### src/rtl/entity_coord_scheduler.sv
`timescale 1ns/1ps
// Per-frame scheduler sharing one polar->screen converter across entity slots.
// Define SHADOW_TABLE_EN for a double-buffered table swapped at end of scan.
module entity_coord_scheduler #(
   parameter int N_ENT    = 8,
   parameter int IDX_W    = 3,
   parameter int LAT      = 1,
   parameter int V_ACTIVE = 480
) (
   input  logic             CLK,
   input  logic             RST,
   input  logic [9:0]       hc,
   input  logic [9:0]       vc,
   output logic [IDX_W-1:0] polar_idx,
   input  logic [8:0]       polar_distance,
   input  logic [3:0]       polar_angle,
   input  logic             polar_alive,
   output logic [8:0]       cv_distance,
   output logic [3:0]       cv_angle,
   input  logic [9:0]       cv_x,
   input  logic [9:0]       cv_y,
   input  logic [IDX_W-1:0] rd_idx,
   output logic [9:0]       rd_x,
   output logic [9:0]       rd_y,
   output logic             rd_alive,
   output logic             busy,
   output logic             done,
   output logic             overrun
);

   typedef enum logic [1:0] {
      S_IDLE,
      S_ISSUE,
      S_WAIT,
      S_STORE
   } state_t;

   state_t           state;
   state_t           state_nxt;
   logic [IDX_W-1:0] slot;
   logic [IDX_W-1:0] slot_nxt;
   logic [2:0]       wcnt;
   logic [2:0]       wcnt_nxt;
   logic             trig;
   logic             ld_cv;
   logic             wr;
   logic             wr_live;
   logic             adv;
   logic             last;

   assign trig      = (hc == 10'd0) && (vc == 10'(V_ACTIVE));
   assign busy      = (state != S_IDLE);
   assign polar_idx = slot;

   always_comb begin
      state_nxt = state;
      slot_nxt  = slot;
      wcnt_nxt  = wcnt;
      ld_cv     = 1'b0;
      wr        = 1'b0;
      wr_live   = 1'b0;
      adv       = 1'b0;
      last      = 1'b0;
      unique case (state)
         S_IDLE: begin
            if (trig) begin
               slot_nxt  = '0;
               state_nxt = S_ISSUE;
            end
         end
         S_ISSUE: begin
            if (polar_alive) begin
               ld_cv     = 1'b1;
               wcnt_nxt  = '0;
               state_nxt = S_WAIT;
            end else begin
               wr  = 1'b1;
               adv = 1'b1;
            end
         end
         S_WAIT: begin
            if (wcnt == 3'(LAT - 1)) state_nxt = S_STORE;
            else wcnt_nxt = wcnt + 3'd1;
         end
         S_STORE: begin
            wr      = 1'b1;
            wr_live = 1'b1;
            adv     = 1'b1;
         end
         default: state_nxt = S_IDLE;
      endcase
      // slot advance folds into the same edge as the table write
      if (adv) begin
         if (slot == IDX_W'(N_ENT - 1)) begin
            last      = 1'b1;
            state_nxt = S_IDLE;
         end else begin
            slot_nxt  = slot + IDX_W'(1);
            state_nxt = S_ISSUE;
         end
      end
   end

   always_ff @(posedge CLK) begin
      if (RST) begin
         state       <= S_IDLE;
         slot        <= '0;
         wcnt        <= '0;
         cv_distance <= '0;
         cv_angle    <= '0;
         done        <= 1'b0;
         overrun     <= 1'b0;
      end else begin
         state   <= state_nxt;
         slot    <= slot_nxt;
         wcnt    <= wcnt_nxt;
         done    <= last;
         overrun <= trig && (state != S_IDLE);
         if (ld_cv) begin
            cv_distance <= polar_distance;
            cv_angle    <= polar_angle;
         end
      end
   end

`ifdef SHADOW_TABLE_EN
   logic [9:0]       tx [2][N_ENT];
   logic [9:0]       ty [2][N_ENT];
   logic [N_ENT-1:0] ta [2];
   logic             front;
   logic             back;

   assign back = ~front;

   always_ff @(posedge CLK) begin
      if (RST) begin
         front <= 1'b0;
         for (int b = 0; b < 2; b++) begin
            ta[b] <= '0;
            for (int i = 0; i < N_ENT; i++) begin
               tx[b][i] <= '0;
               ty[b][i] <= '0;
            end
         end
      end else begin
         if (wr) begin
            ta[back][slot] <= wr_live;
            if (wr_live) begin
               tx[back][slot] <= cv_x;
               ty[back][slot] <= cv_y;
            end
         end
         if (last) front <= back;
      end
   end

   assign rd_x     = tx[front][rd_idx];
   assign rd_y     = ty[front][rd_idx];
   assign rd_alive = ta[front][rd_idx];
`else
   logic [9:0]       tx [N_ENT];
   logic [9:0]       ty [N_ENT];
   logic [N_ENT-1:0] ta;

   always_ff @(posedge CLK) begin
      if (RST) begin
         ta <= '0;
         for (int i = 0; i < N_ENT; i++) begin
            tx[i] <= '0;
            ty[i] <= '0;
         end
      end else if (wr) begin
         ta[slot] <= wr_live;
         if (wr_live) begin
            tx[slot] <= cv_x;
            ty[slot] <= cv_y;
         end
      end
   end

   assign rd_x     = tx[rd_idx];
   assign rd_y     = ty[rd_idx];
   assign rd_alive = ta[rd_idx];
`endif

endmodule

### config.mk
export PLATFORM = ihp-sg13g2
export DESIGN_NAME = entity_coord_scheduler
export DESIGN_NICKNAME = d
export VERILOG_FILES = /design/src/rtl/entity_coord_scheduler.sv
export SDC_FILE = /design/constraint.sdc
export NUM_CORES = 1
export LEC_CHECK = 0
export BUFFER_PORTS_ARGS = -buffer_cell sg13g2_buf_1
export CAP_MARGIN = 20
export CORE_UTILIZATION = 53
export CTS_CLUSTER_SIZE = 7
export DETAILED_ROUTE_END_ITERATION = 7
export MAX_ROUTING_LAYER = Metal4
export PLACE_DENSITY = 0.78
export REMOVE_ABC_BUFFERS = 1
export SYNTH_ARGS = -nofsm -noshare
export SYNTH_HDL_FRONTEND = slang
export SYNTH_SLANG_ARGS = --single-unit
### constraint.sdc
create_clock -name CLK -period 1.13 [get_ports CLK]
set_input_delay 0.1695 -clock CLK [delete_from_list [all_inputs] [get_ports CLK]]
set_output_delay 0.1695 -clock CLK [all_outputs]
set_load 0.02 [all_outputs]
==> out/qor.yml, run 1 <==
run_status:
  status: "finished with violations"
  violations: "max-fanout violations, negative setup slack"
synth:
  synthDistinctLibCells: 34
  synthCells: 954
  synthMuxAreaShare: 0.114
  yosys.area_share.xor_xnor: 0.000833
  syn_avg_cell_area_sq_um: 18.3
  yosysWarnings: 1
  syn-cell-area_sq_um: 17400
  synth-simple-area-share: 0.163
  synth_ff_type: "dfrbpq_1"
  synth_comb_area_leader: "simple AND/OR/NAND/NOR gates"
  yosys_register_bits: 191
  ys_seq_area_frac: 0.537
  synth_compound_area_frac: 0.108
die:
  n_tap_cell: 0
  core_sq_um: 32100
  ios: 99
  die_h_microns: 216
  die_w_microns: 216
  die-area_sq_um: 46800
  rows: 47
  start_util: 0.542
pwr:
  finalPower_w: 0.0163
  p_per_area_nw_per_um2: 696
  irDropWorstVdd_mv: 14.8
  p_leak_nw: 756
min_path:
  whs_endpoint: "overrun"
  hold_class: "in2reg"
  whs_path_depth: 4
  min_from: "vc[0]"
global_route:
  grt_pass1_vias: 7996
  overflow: 0
  grt_use_total: 0.134
  grt_max_degree: 17
  antenna_found_initial: 0
  grt_pass1_wl_microns: 54000
critical_path:
  crit_type: "reg2reg"
  r2r_cells: 6
  timing.critical_path.from_type: "register"
  worstPathRequired_ns: 1.39
  worst_setup_path_end_kind: "register"
  crit_buf_inv: 3
  cpMostUsedCell: "buf_1"
  crit_chain: "buf_1 -> inv_1 -> nor4_1 -> buf_1 -> a21oi_1 -> nor2b_1"
  cp_slowest_cell: "nor4_1"
  rr_startpoint: "state[0]"
  critPathMaxStageDelay_ns: 0.24
  r2r_setup_slack_ns: -0.06
  critPathMaxFanout: 5
  rr_endpoint: "ta[2]"
  arrival_ns: 1.45
  cp_top_family: "buffers and inverters"
sta:
  drv_fanout: 1
  period_share: 1.05
  fin_crit_ns: 1.19
  rsz0062_at_grt: "true"
  setup_violations: 30
  slew_headroom: 0.892
  worst_slack_ns: -0.0582
  max_freq_ghz: 0.842
  skew_ns: 0.00717
  maxSlewViolCount: 0
  finalHoldViolations: 0
  tightest_slew_ns: 0.271
routing:
  first_pass_iters: 4
  vias: 8056
  post_drt_wl_per_cell_microns: 25.9
  wl_metal4_microns: 1510
  routed_wl_microns: 36700
  viasPerCell: 5.69
  antenna_left: 0
  dr_wl_metal3_microns: 14500
  drc: 0
  drt-initial-drc-count: 419
  wl_metal2_microns: 20600
placed_design:
  place_ws_ns: -0.155
  dpl.hpwl_microns: 25100
  io_buffers: 98
  gp_congestion: 0.737
finish:
  fill_cells: 1266
  area_growth_pct: 34.6
  layout-drive-gt1-share: 0.174
  fin_nets: 1476
  diodes: 0
  final_core_util: 0.730
clock_network:
  cts_max_path_buffers: 3
  cts_tree: "built"
  clock-root-buffer: "buf_8"
  htree_levels: 5
  clock_latency_ns: 0.38
  cts_buffers: 49
  cts_sinks: 191
  worst_setup_hold_path_clk_slew_ns: 0.03
flow_run:
  cap_viol_max_count: 0
==> how the worst max path moves through the flow <==
stage / to / startpoint / cells after the start
final: ta[2] / state[0] / 6
after global routing: rd_y[3] / ty[5][3] / 3
after CTS: rd_x[2] / tx[5][2] / 3
after detailed placement: tx[1][8] / RST / 8
after global placement: tx[5][9] / RST / 8
after floorplan: tx[1][0] / polar_idx[0] / 4
==> metrics by stage <==
| step | instance area [sq um] | hold slack, ns | instances | TNS [ns] |
|---|---|---|---|---|
| CTS | 22700 | 0.00818 | 1380 | -1.07 |
| global placement | 20600 | 0.274 | 1295 | -2.49 |
| global route | 23500 | 0.0249 | 1416 | -3.74 |
| finish | 23500 | 0.0345 | 1416 | -0.846 |
| detailed placement | 20600 | 0.285 | 1295 | -6.27 |
| floorplan | 17700 | 0.222 | 1051 | -138.24 |
==> state kept, by name (all words and copies together), names as in the netlist <==
register / cells
overrun: 1
ta: 8
ty: 80
cv_distance: 9
wcnt: 3
done: 1
state: 2
polar_idx: 3
cv_angle: 4
tx: 80
==> layer usage <==
| layer | part of all wire | up-vias | global-route usage |
|---|---|---|---|
| Metal1 | - | 4139 | - |
| Metal5 | 0 | - | - |
| Metal4 | 0.041 | 0 | 0.00159 |
| Metal2 | 0.56 | 3671 | 0.252 |
| Metal3 | 0.40 | 246 | 0.145 |
==> tightest hold or removal path, cell delays in order <==
cell and delay, ns:
buf_1 0.05, nor2_1 0.05, nand4_1 0.06, nor3_1 0.04
==> cell families after synthesis <==
kind of cell,after synthesis
AND/OR/NAND/NOR,357
AO/OA/AOI/OAI,201
flip-flops,191
buffers and inverters,140
multiplexers,63
XOR/XNOR,1
other,1
==> final cells by class <==
type,instances,area [sq um],area share
sequential,191,9420,0.402
multi-input combinational,622,6820,0.291
timing repair buffer,315,4070,0.174
clock buffer,49,1500,0.0641
tie,191,1390,0.0591
inverter,47,258,0.0110
clock inverter,1,5.44,0.000232
==> synth_stat cells (all sizes together) (4+ instances only) <==
library cell	instances	area share
mux4	42	0.092
nand3b	4	0.0029
inv	47	0.015
nor4	9	0.0069
mux2	21	0.022
nor2	9	0.0040
nor2b	13	0.0068
nor3	10	0.0069
a22oi	21	0.013
o21ai	150	0.078
nand4	5	0.0031
nand3	4	0.0021
dfrbpq	191	0.54
nand2b	4	0.0021
a21oi	26	0.014
buf	93	0.063
nand2	291	0.12
==> cell usage in the layout, fill, tap and decap left out, drive strengths merged, types with 2 or more instances in the layout <==
| cell | count |
|---|---|
| a22oi | 21 |
| nand3 | 4 |
| inv | 48 |
| a21o | 3 |
| a21oi | 26 |
| dlygate4sd3 | 13 |
| or2 | 2 |
| tiehi | 191 |
| nor3 | 10 |
| nor4 | 9 |
| and2 | 3 |
| mux2 | 21 |
| nand2b | 4 |
| nand4 | 5 |
| mux4 | 42 |
| nand2 | 291 |
| nor2b | 13 |
| nand3b | 4 |
| nor2 | 9 |
| buf | 351 |
| o21ai | 150 |
| dfrbpq | 191 |
==> timing repair <==
item | in CTS | in global routing
setup endpoints to repair | 52 | 127
hold endpoints to repair | 13 | 0
gates resized for setup | 55 | 79
hold buffers | 13 | 0
pin swaps | 2 | 10
gates cloned | 0 | 0
setup buffers | 23 | 36
==> power by group <==
group	internal [W]	total [W]	switching (W)
Combinational	0.000410	0.000815	0.000405
Clock	0.00420	0.00631	0.00211
Sequential	0.00919	0.00920	0.0000100
Total	0.0138	0.0163	0.00252
Power figures use the tool's default switching activity.
==> run 2, diff against run 1 <==
--- a/constraint.sdc
+++ b/constraint.sdc
@@ -3,2 +3,2 @@
 set_output_delay 0.1695 -clock CLK [all_outputs]
-set_load 0.02 [all_outputs]
+set_load 0.01 [all_outputs]
==> out/qor.yml, run 2 (synthesis gave the netlist of run 1 again) <==
finish:
  diodes: 0  # unchanged
  layout-drive-gt1-share: 0.209  # +0.0348
  final_cell_mix: "241 x nand2_1, 191 x tiehi, 160 x buf_1, 150 x o21ai_1, 138 x dfrbpq_1"
  fin_nets: 1465  # -0.75%
  area_growth_pct: 35.1
  final_cells: 1405  # -0.78%
  regArea_sq_um: 9450  # +0.33%
  multi_input_area_sq_um: 6880  # +0.85%
  top_regs: "tx (80), ty (80), cv_distance (9)"
  layout_commonest_cell: "nand2_1"
  fill_cells: 1321  # +4.3%
routing:
  first_pass_iters: 4  # unchanged
  drc: 0  # unchanged
  post_drt_wl_per_cell_microns: 26.5  # +2.2%
  wl_metal4_microns: 1320  # -13%
  viasPerCell: 5.72  # +0.61%
  dr_wl_metal3_microns: 14700  # +1.3%
  drt-initial-drc-count: 458  # +9.3%
  vias: 8042  # -0.17%
  routed_wl_microns: 37200  # +1.4%
  antenna_left: 0  # unchanged
  wl_metal2_microns: 21200  # +2.5%
clock_network:
  cts_buffers: 49  # unchanged
  htree_levels: 5  # unchanged
  clock_latency_ns: 0.38  # about the same
  cts_tree: "built"
  worst_setup_hold_path_clk_slew_ns: 0.03  # about the same
  cts_sinks: 191  # unchanged
  clock-root-buffer: "buf_8"
  cts_max_path_buffers: 3  # unchanged
sta:
  drv_fanout: 1  # unchanged
  max_freq_ghz: 0.844  # +0.33%
  setup_violations: 21  # -30%
  period_share: 1.05  # -0.00351
  hold_slack_ns: 0.0273  # -0.00718 ns
  skew_ns: 0.00965  # +0.00248 ns
  worst_slack_ns: -0.0543  # +0.00397 ns
  fin_crit_ns: 1.18  # -0.00397 ns
  tightest_slew_ns: 0.238  # -0.0334 ns
  maxSlewViolCount: 0  # unchanged
  rsz0062_at_grt: "true"
  finalHoldViolations: 0  # unchanged
  slew_headroom: 0.905  # +0.0133
placed_design:
  place_ws_ns: -0.145  # +0.00975 ns
  place_inst: 1293  # -0.15%
  gp_congestion: 0.735  # -0.34%
  dpl.hpwl_microns: 26000  # +3.5%
  io_buffers: 98  # unchanged
pwr:
  p_leak_nw: 739  # -2.3%
  switching_share: 0.152  # -0.00192
  cellInternalPower_w: 0.0138  # about the same
  p_per_area_nw_per_um2: 691  # -0.62%
  power_frac_comb: 0.049  # about the same
  pwr-share-seq: 0.565  # about the same
  irDropWorstVdd_mv: 10.7  # -28%
  pwr-share-clk: 0.386  # about the same
  power.switching_w: 0.00248  # -1.5%
die:
  start_util: 0.542  # unchanged
  n_tap_cell: 0  # unchanged
  ios: 99  # unchanged
  rows: 47  # unchanged
  core_sq_um: 32100  # unchanged
  die_h_microns: 216  # unchanged
  die-area_sq_um: 46800  # unchanged
  die_w_microns: 216  # unchanged
min_path:
  min_from: "vc[1]"
  whs_endpoint: "overrun"
  hold_class: "in2reg"
  whs_path_depth: 4  # unchanged
critical_path:
  worst_setup_path_end_kind: "output port"
  critPathMaxStageDelay_ns: 0.19  # -0.05 ns
  rr_endpoint: "tx[6][4]"
  critPathMaxFanout: 2  # -3
  crit_buf_inv: 1  # -2
  cp_slowest_cell: "dfrbpq_2"
  timing.critical_path.from_type: "register"
  arrival_ns: 1.01  # -0.44 ns
  rr_startpoint: "state[0]"
  cp_top_family: "multiplexers"
  crit_chain: "mux4_1 -> mux2_1 -> buf_2"
  worstPathRequired_ns: 0.96  # -0.43 ns
  r2r_cells: 8  # +2
  r2r_setup_slack_ns: -0.01  # +0.05 ns
  crit_type: "reg2out"
run_status:
  status: "finished with violations"
  violations: "max-fanout violations, negative setup slack"
global_route:
  grt_use_total: 0.139  # +0.00456
  antenna_found_initial: 0  # unchanged
  grt_pass1_vias: 8024  # +0.35%
  grt_pass1_wl_microns: 55200  # +2.2%
  grt_max_degree: 17  # unchanged
  overflow: 0  # unchanged
flow_run:
  cap_viol_max_count: 0  # unchanged
-- run 2: changes by cell type in the layout (fill, tap and decap cells not counted), sizes merged --
cell	delta
buf	-11
-- run 2: final cells by class --
type / count / share of cell area
clock buffers: 49 / 0.0639
clock inverters: 1 / 0.000231
inverters: 47 / 0.0109
multi-input cells: 622 / 0.292
flip-flops and latches: 191 / 0.401
tie cells: 191 / 0.0589
repair buffers: 304 / 0.173
-- run 2: layer usage --
| metal | global-route usage | part of all wire | vias to the layer above |
|---|---|---|---|
| Metal1 | - | - | 4143 |
| Metal2 | 0.265 | 0.57 | 3679 |
| Metal3 | 0.146 | 0.40 | 220 |
| Metal4 | 0.00261 | 0.035 | 0 |
| Metal5 | - | 0 | - |
-- run 2: worst max path at each step --
stage	from	end	slack, ns	cells after the start
2_1_floorplan	polar_idx[0]	tx[1][0]	-1.49	4
3_3_place_gp	RST	tx[5][7]	-0.09	7
4_1_cts	tx[1][9]	rd_x[9]	-0.07	3
3_5_place_dp	RST	tx[5][7]	-0.14	7
5_1_grt	tx[3][9]	rd_x[9]	-0.12	3
6_report	tx[1][9]	rd_x[9]	-0.05	3
-- run 2: power by group through the flow --
stage / clock [W] / combinational, W / sequential (W)
global route: 0.00660 / 0.000854 / 0.00920
global placement: 0 / 0.000699 / 0.00927
finish: 0.00628 / 0.000799 / 0.00920
floorplan: 0 / 0.000301 / 0.00928
detailed placement: 0 / 0.000710 / 0.00927
CTS: 0.00632 / 0.000745 / 0.00919
-- run 2: worst register-to-register path: stages, from the launching register on --
cell      delay (ns)
dfrbpq_2        0.22
nand3b_1        0.10
buf_4           0.11
buf_1           0.08
nor3_2          0.12
buf_4           0.17
buf_2           0.11
nand2_1         0.06
o21ai_1         0.05
-- run 2: what timing repair did --
action / 4_1_cts / 5_1_grt
hold buffers: 13 / 0
setup buffers: 26 / 23
pin swaps: 1 / 7
hold endpoints to repair: 13 / 0
resized for setup: 66 / 115
cloned: 0 / 0
endpoints found under the setup margin: 49 / 108
-- run 2: stage by stage --
step	TNS (ns)	utilization	cell area [sq um]	power, W
2_1_floorplan	-135.93	-	17700	0.00958
3_3_place_gp	-2.17	0.637	20500	0.00997
3_5_place_dp	-6.07	0.637	20500	0.00998
4_1_cts	-0.745	0.702	22600	0.0163
5_1_grt	-3.93	0.733	23600	0.0166
6_report	-0.417	0.733	23600	0.0163
==> run 3, diff against run 2 <==
Settings changed: ABC_AREA set to 1.
==> out/qor.yml, run 3 <==
run_status:
  status: "finished with violations"
  violations: "max-fanout violations, negative setup slack"
synth:
  synthCells: 1038  # +8.8%
  ys_seq_area_frac: 0.567  # +0.0297
  yosys_register_bits: 191  # unchanged
  yosysTopAreaCellShare: 0.567  # +0.0297
  yosysWarnings: 1  # unchanged
  synth_ff_type: "dfrbpq_1"
  syn_avg_cell_area_sq_um: 15.9  # -13%
  yosysMostFrequentCell: "o21ai_1"
  synth_area_leaders: "dfrbpq_1 57%, o21ai_1 17%, nand2_1 8.4%, a21oi_1 3.8%, inv_1 3.0%"
  syn-cell-area_sq_um: 16500  # -5.2%
  yosysTopAreaCell: "dfrbpq_1"
  yosys-top-cells-count: "305 x o21ai_1, 191 x dfrbpq_1, 191 x nand2_1"
  synthDistinctLibCells: 22  # -35%
critical_path:
  cp_slowest_cell: "dfrbpq_1"
  cpMostUsedCell: "o21ai_1"
  critPathMaxStageDelay_ns: 0.19  # about the same
  worst_setup_path_end_kind: "output port"
  arrival_ns: 1.09  # +0.08 ns
  crit_chain: "inv_1 -> a21oi_1 -> o21ai_1 -> o21ai_1 -> mux2_1 -> buf_2"
  crit_type: "reg2out"
  worstPathRequired_ns: 0.96  # about the same
  cp_top_family: "compound AO/OA/AOI/OAI gates"
  critPathMaxFanout: 2  # unchanged
  timing.critical_path.from_type: "register"
  crit_buf_inv: 2  # +1
global_route:
  grt_use_metal4: 0.00514  # +0.00253
  grt_pass1_wl_microns: 57700  # +4.6%
  antenna_found_initial: 0  # unchanged
  grt_use_metal2: 0.281  # +0.0166
  grt-busiest-layer: "Metal2"
  grt_pass1_vias: 8536  # +6.4%
  grtUsagemetal3: 0.166  # +0.0198
  grt_use_total: 0.152  # +0.0136
  grt_max_degree: 17  # unchanged
  overflow: 0  # unchanged
routing:
  routed_wl_microns: 38500  # +3.5%
  antenna_left: 0  # unchanged
  drc: 0  # unchanged
  post_drt_wl_per_cell_microns: 25.4  # -3.9%
  viasPerCell: 5.69  # -0.51%
  drt-initial-drc-count: 588  # +28%
  vias: 8622  # +7.2%
  first_pass_iters: 6  # +2
sta:
  fin_crit_ns: 1.26  # +0.0718 ns
  period_share: 1.11  # +0.0636
  maxSlewViolCount: 0  # unchanged
  tightest_slew_ns: 0.224  # -0.0140 ns
  setup_tns_ns: -0.733  # -0.316 ns
  rsz0062_at_grt: "true"
  worst_slack_ns: -0.126  # -0.0718 ns
  setup_violations: 21  # unchanged
  drv_fanout: 1  # unchanged
  max_freq_ghz: 0.796  # -5.7%
  skew_ns: 0.00452  # -0.00513 ns
  slew_headroom: 0.911  # +0.00560
  finalHoldViolations: 0  # unchanged
die:
  die_h_microns: 212  # -2.2%
  die-area_sq_um: 44700  # -4.4%
  core_sq_um: 30600  # -4.7%
  ios: 99  # unchanged
  die_w_microns: 212  # -2.2%
  rows: 46  # -2.1%
  start_util: 0.539  # -0.00297
  n_tap_cell: 0  # unchanged
clock_network:
  cts_max_path_buffers: 3  # unchanged
  worst_setup_hold_path_clk_slew_ns: 0.03  # about the same
  cts_buffers: 49  # unchanged
  cts_sinks: 191  # unchanged
  cts_tree: "built"
  clock_latency_ns: 0.37  # about the same
  htree_levels: 5  # unchanged
  clock-root-buffer: "buf_8"
pwr:
  irDropWorstVdd_mv: 8.47  # -21%
  p_per_area_nw_per_um2: 731  # +5.8%
  p_leak_nw: 674  # -8.7%
finish:
  top_regs: "tx (80), ty (80), cv_distance (9)"
  fin_nets: 1574  # +7.4%
  layout_commonest_cell: "o21ai_1"
  layout-drive-gt1-share: 0.207  # -0.00180
  final_cell_mix: "305 x o21ai_1, 191 x tiehi, 180 x nand2_1, 175 x buf_1, 154 x dfrbpq_1"
  final_area_sq_um: 22600  # -4.1%
  area_growth_pct: 36.7
  diodes: 0  # unchanged
  final_cells: 1514  # +7.8%
placed_design:
  place_inst: 1394  # +7.8%
  dpl.hpwl_microns: 26000  # +0.30%
  io_buffers: 98  # unchanged
  gp_congestion: 0.596  # -19%
  post_dp_cell_area_sq_um: 19600  # -4.3%
min_path:
  hold_class: "in2reg"
flow_run:
  cap_viol_max_count: 0  # unchanged
## run 3: cell families (layout without fill, tap and decap cells)
group / Yosys count / after routing / synth area share
AOI/OAI and AO/OA: 380 / 380 / 0.210
and+or+nand+nor: 281 / 281 / 0.128
DFF: 191 / 191 / 0.567
buffers and inverters: 163 / 449 / 0.0712
muxes: 21 / 21 / 0.0231
other: 1 / 191 / 0.000439
xor gates and xnor gates: 1 / 1 / 0.000879
## run 3: cell type report
cell class | count | area, sq um
tie | 191 | 1390
clock buffer | 49 | 1500
fill | 1306 | 8050
multi-input combinational | 683 | 6270
sequential | 191 | 9420
inverter | 91 | 572
clock inverter | 1 | 5.44
timing repair buffer | 308 | 3430
## run 3: per-stage QoR
stage               hold slack, ns  power [W]  utilization  setup WS [ns]
floorplan                    0.222    0.00971            -         -0.931
global placement             0.271     0.0101        0.640        -0.0741
detailed placement           0.277     0.0101        0.640         -0.118
CTS                         0.0339     0.0164        0.714         -0.113
global route                0.0668     0.0169        0.737         -0.236
finish                      0.0579     0.0165        0.737         -0.126
## run 3: path summary, 6_finish.rpt
path | start | endpoint | cells past startpoint | slack, ns
setup / recovery | tx[1][3] | rd_x[3] | 6 | -0.13
hold / removal | vc[8] | overrun | 5 | 0.06
setup reg to reg | state[1] | tx[2][4] | 9 | 0.02
hold reg to reg | cv_distance[6] | cv_distance[6] | 2 | 0.28
## run 3: timing repair
item,CTS,global route
setup buffers,28,31
setup endpoints to repair,57,169
pin swaps,23,13
gates resized for setup,104,102
hold buffers,13,0
hold endpoints to repair,13,0
## run 3: report_power, final
part / switching (W) / total [W] / internal, W
Sequential: 0.0000133 / 0.00921 / 0.00920
Combinational: 0.000588 / 0.00101 / 0.000417
Clock: 0.00209 / 0.00630 / 0.00420
Total: 0.00270 / 0.0165 / 0.0138
## run 3: worst min-delay path, delay by kind of cell
kind | cells | cell delay, ns
buffers and inverters | 1 | 0.05
AND/OR/NAND/NOR | 4 | 0.19
## run 3: per-layer routing
| layer | routed length (microns) | up-vias |
|---|---|---|
| Metal4 | 2070 | 0 |
| Metal2 | 20600 | 3959 |
| Metal1 | - | 4346 |
| Metal5 | 0 | - |
| Metal3 | 15800 | 317 |
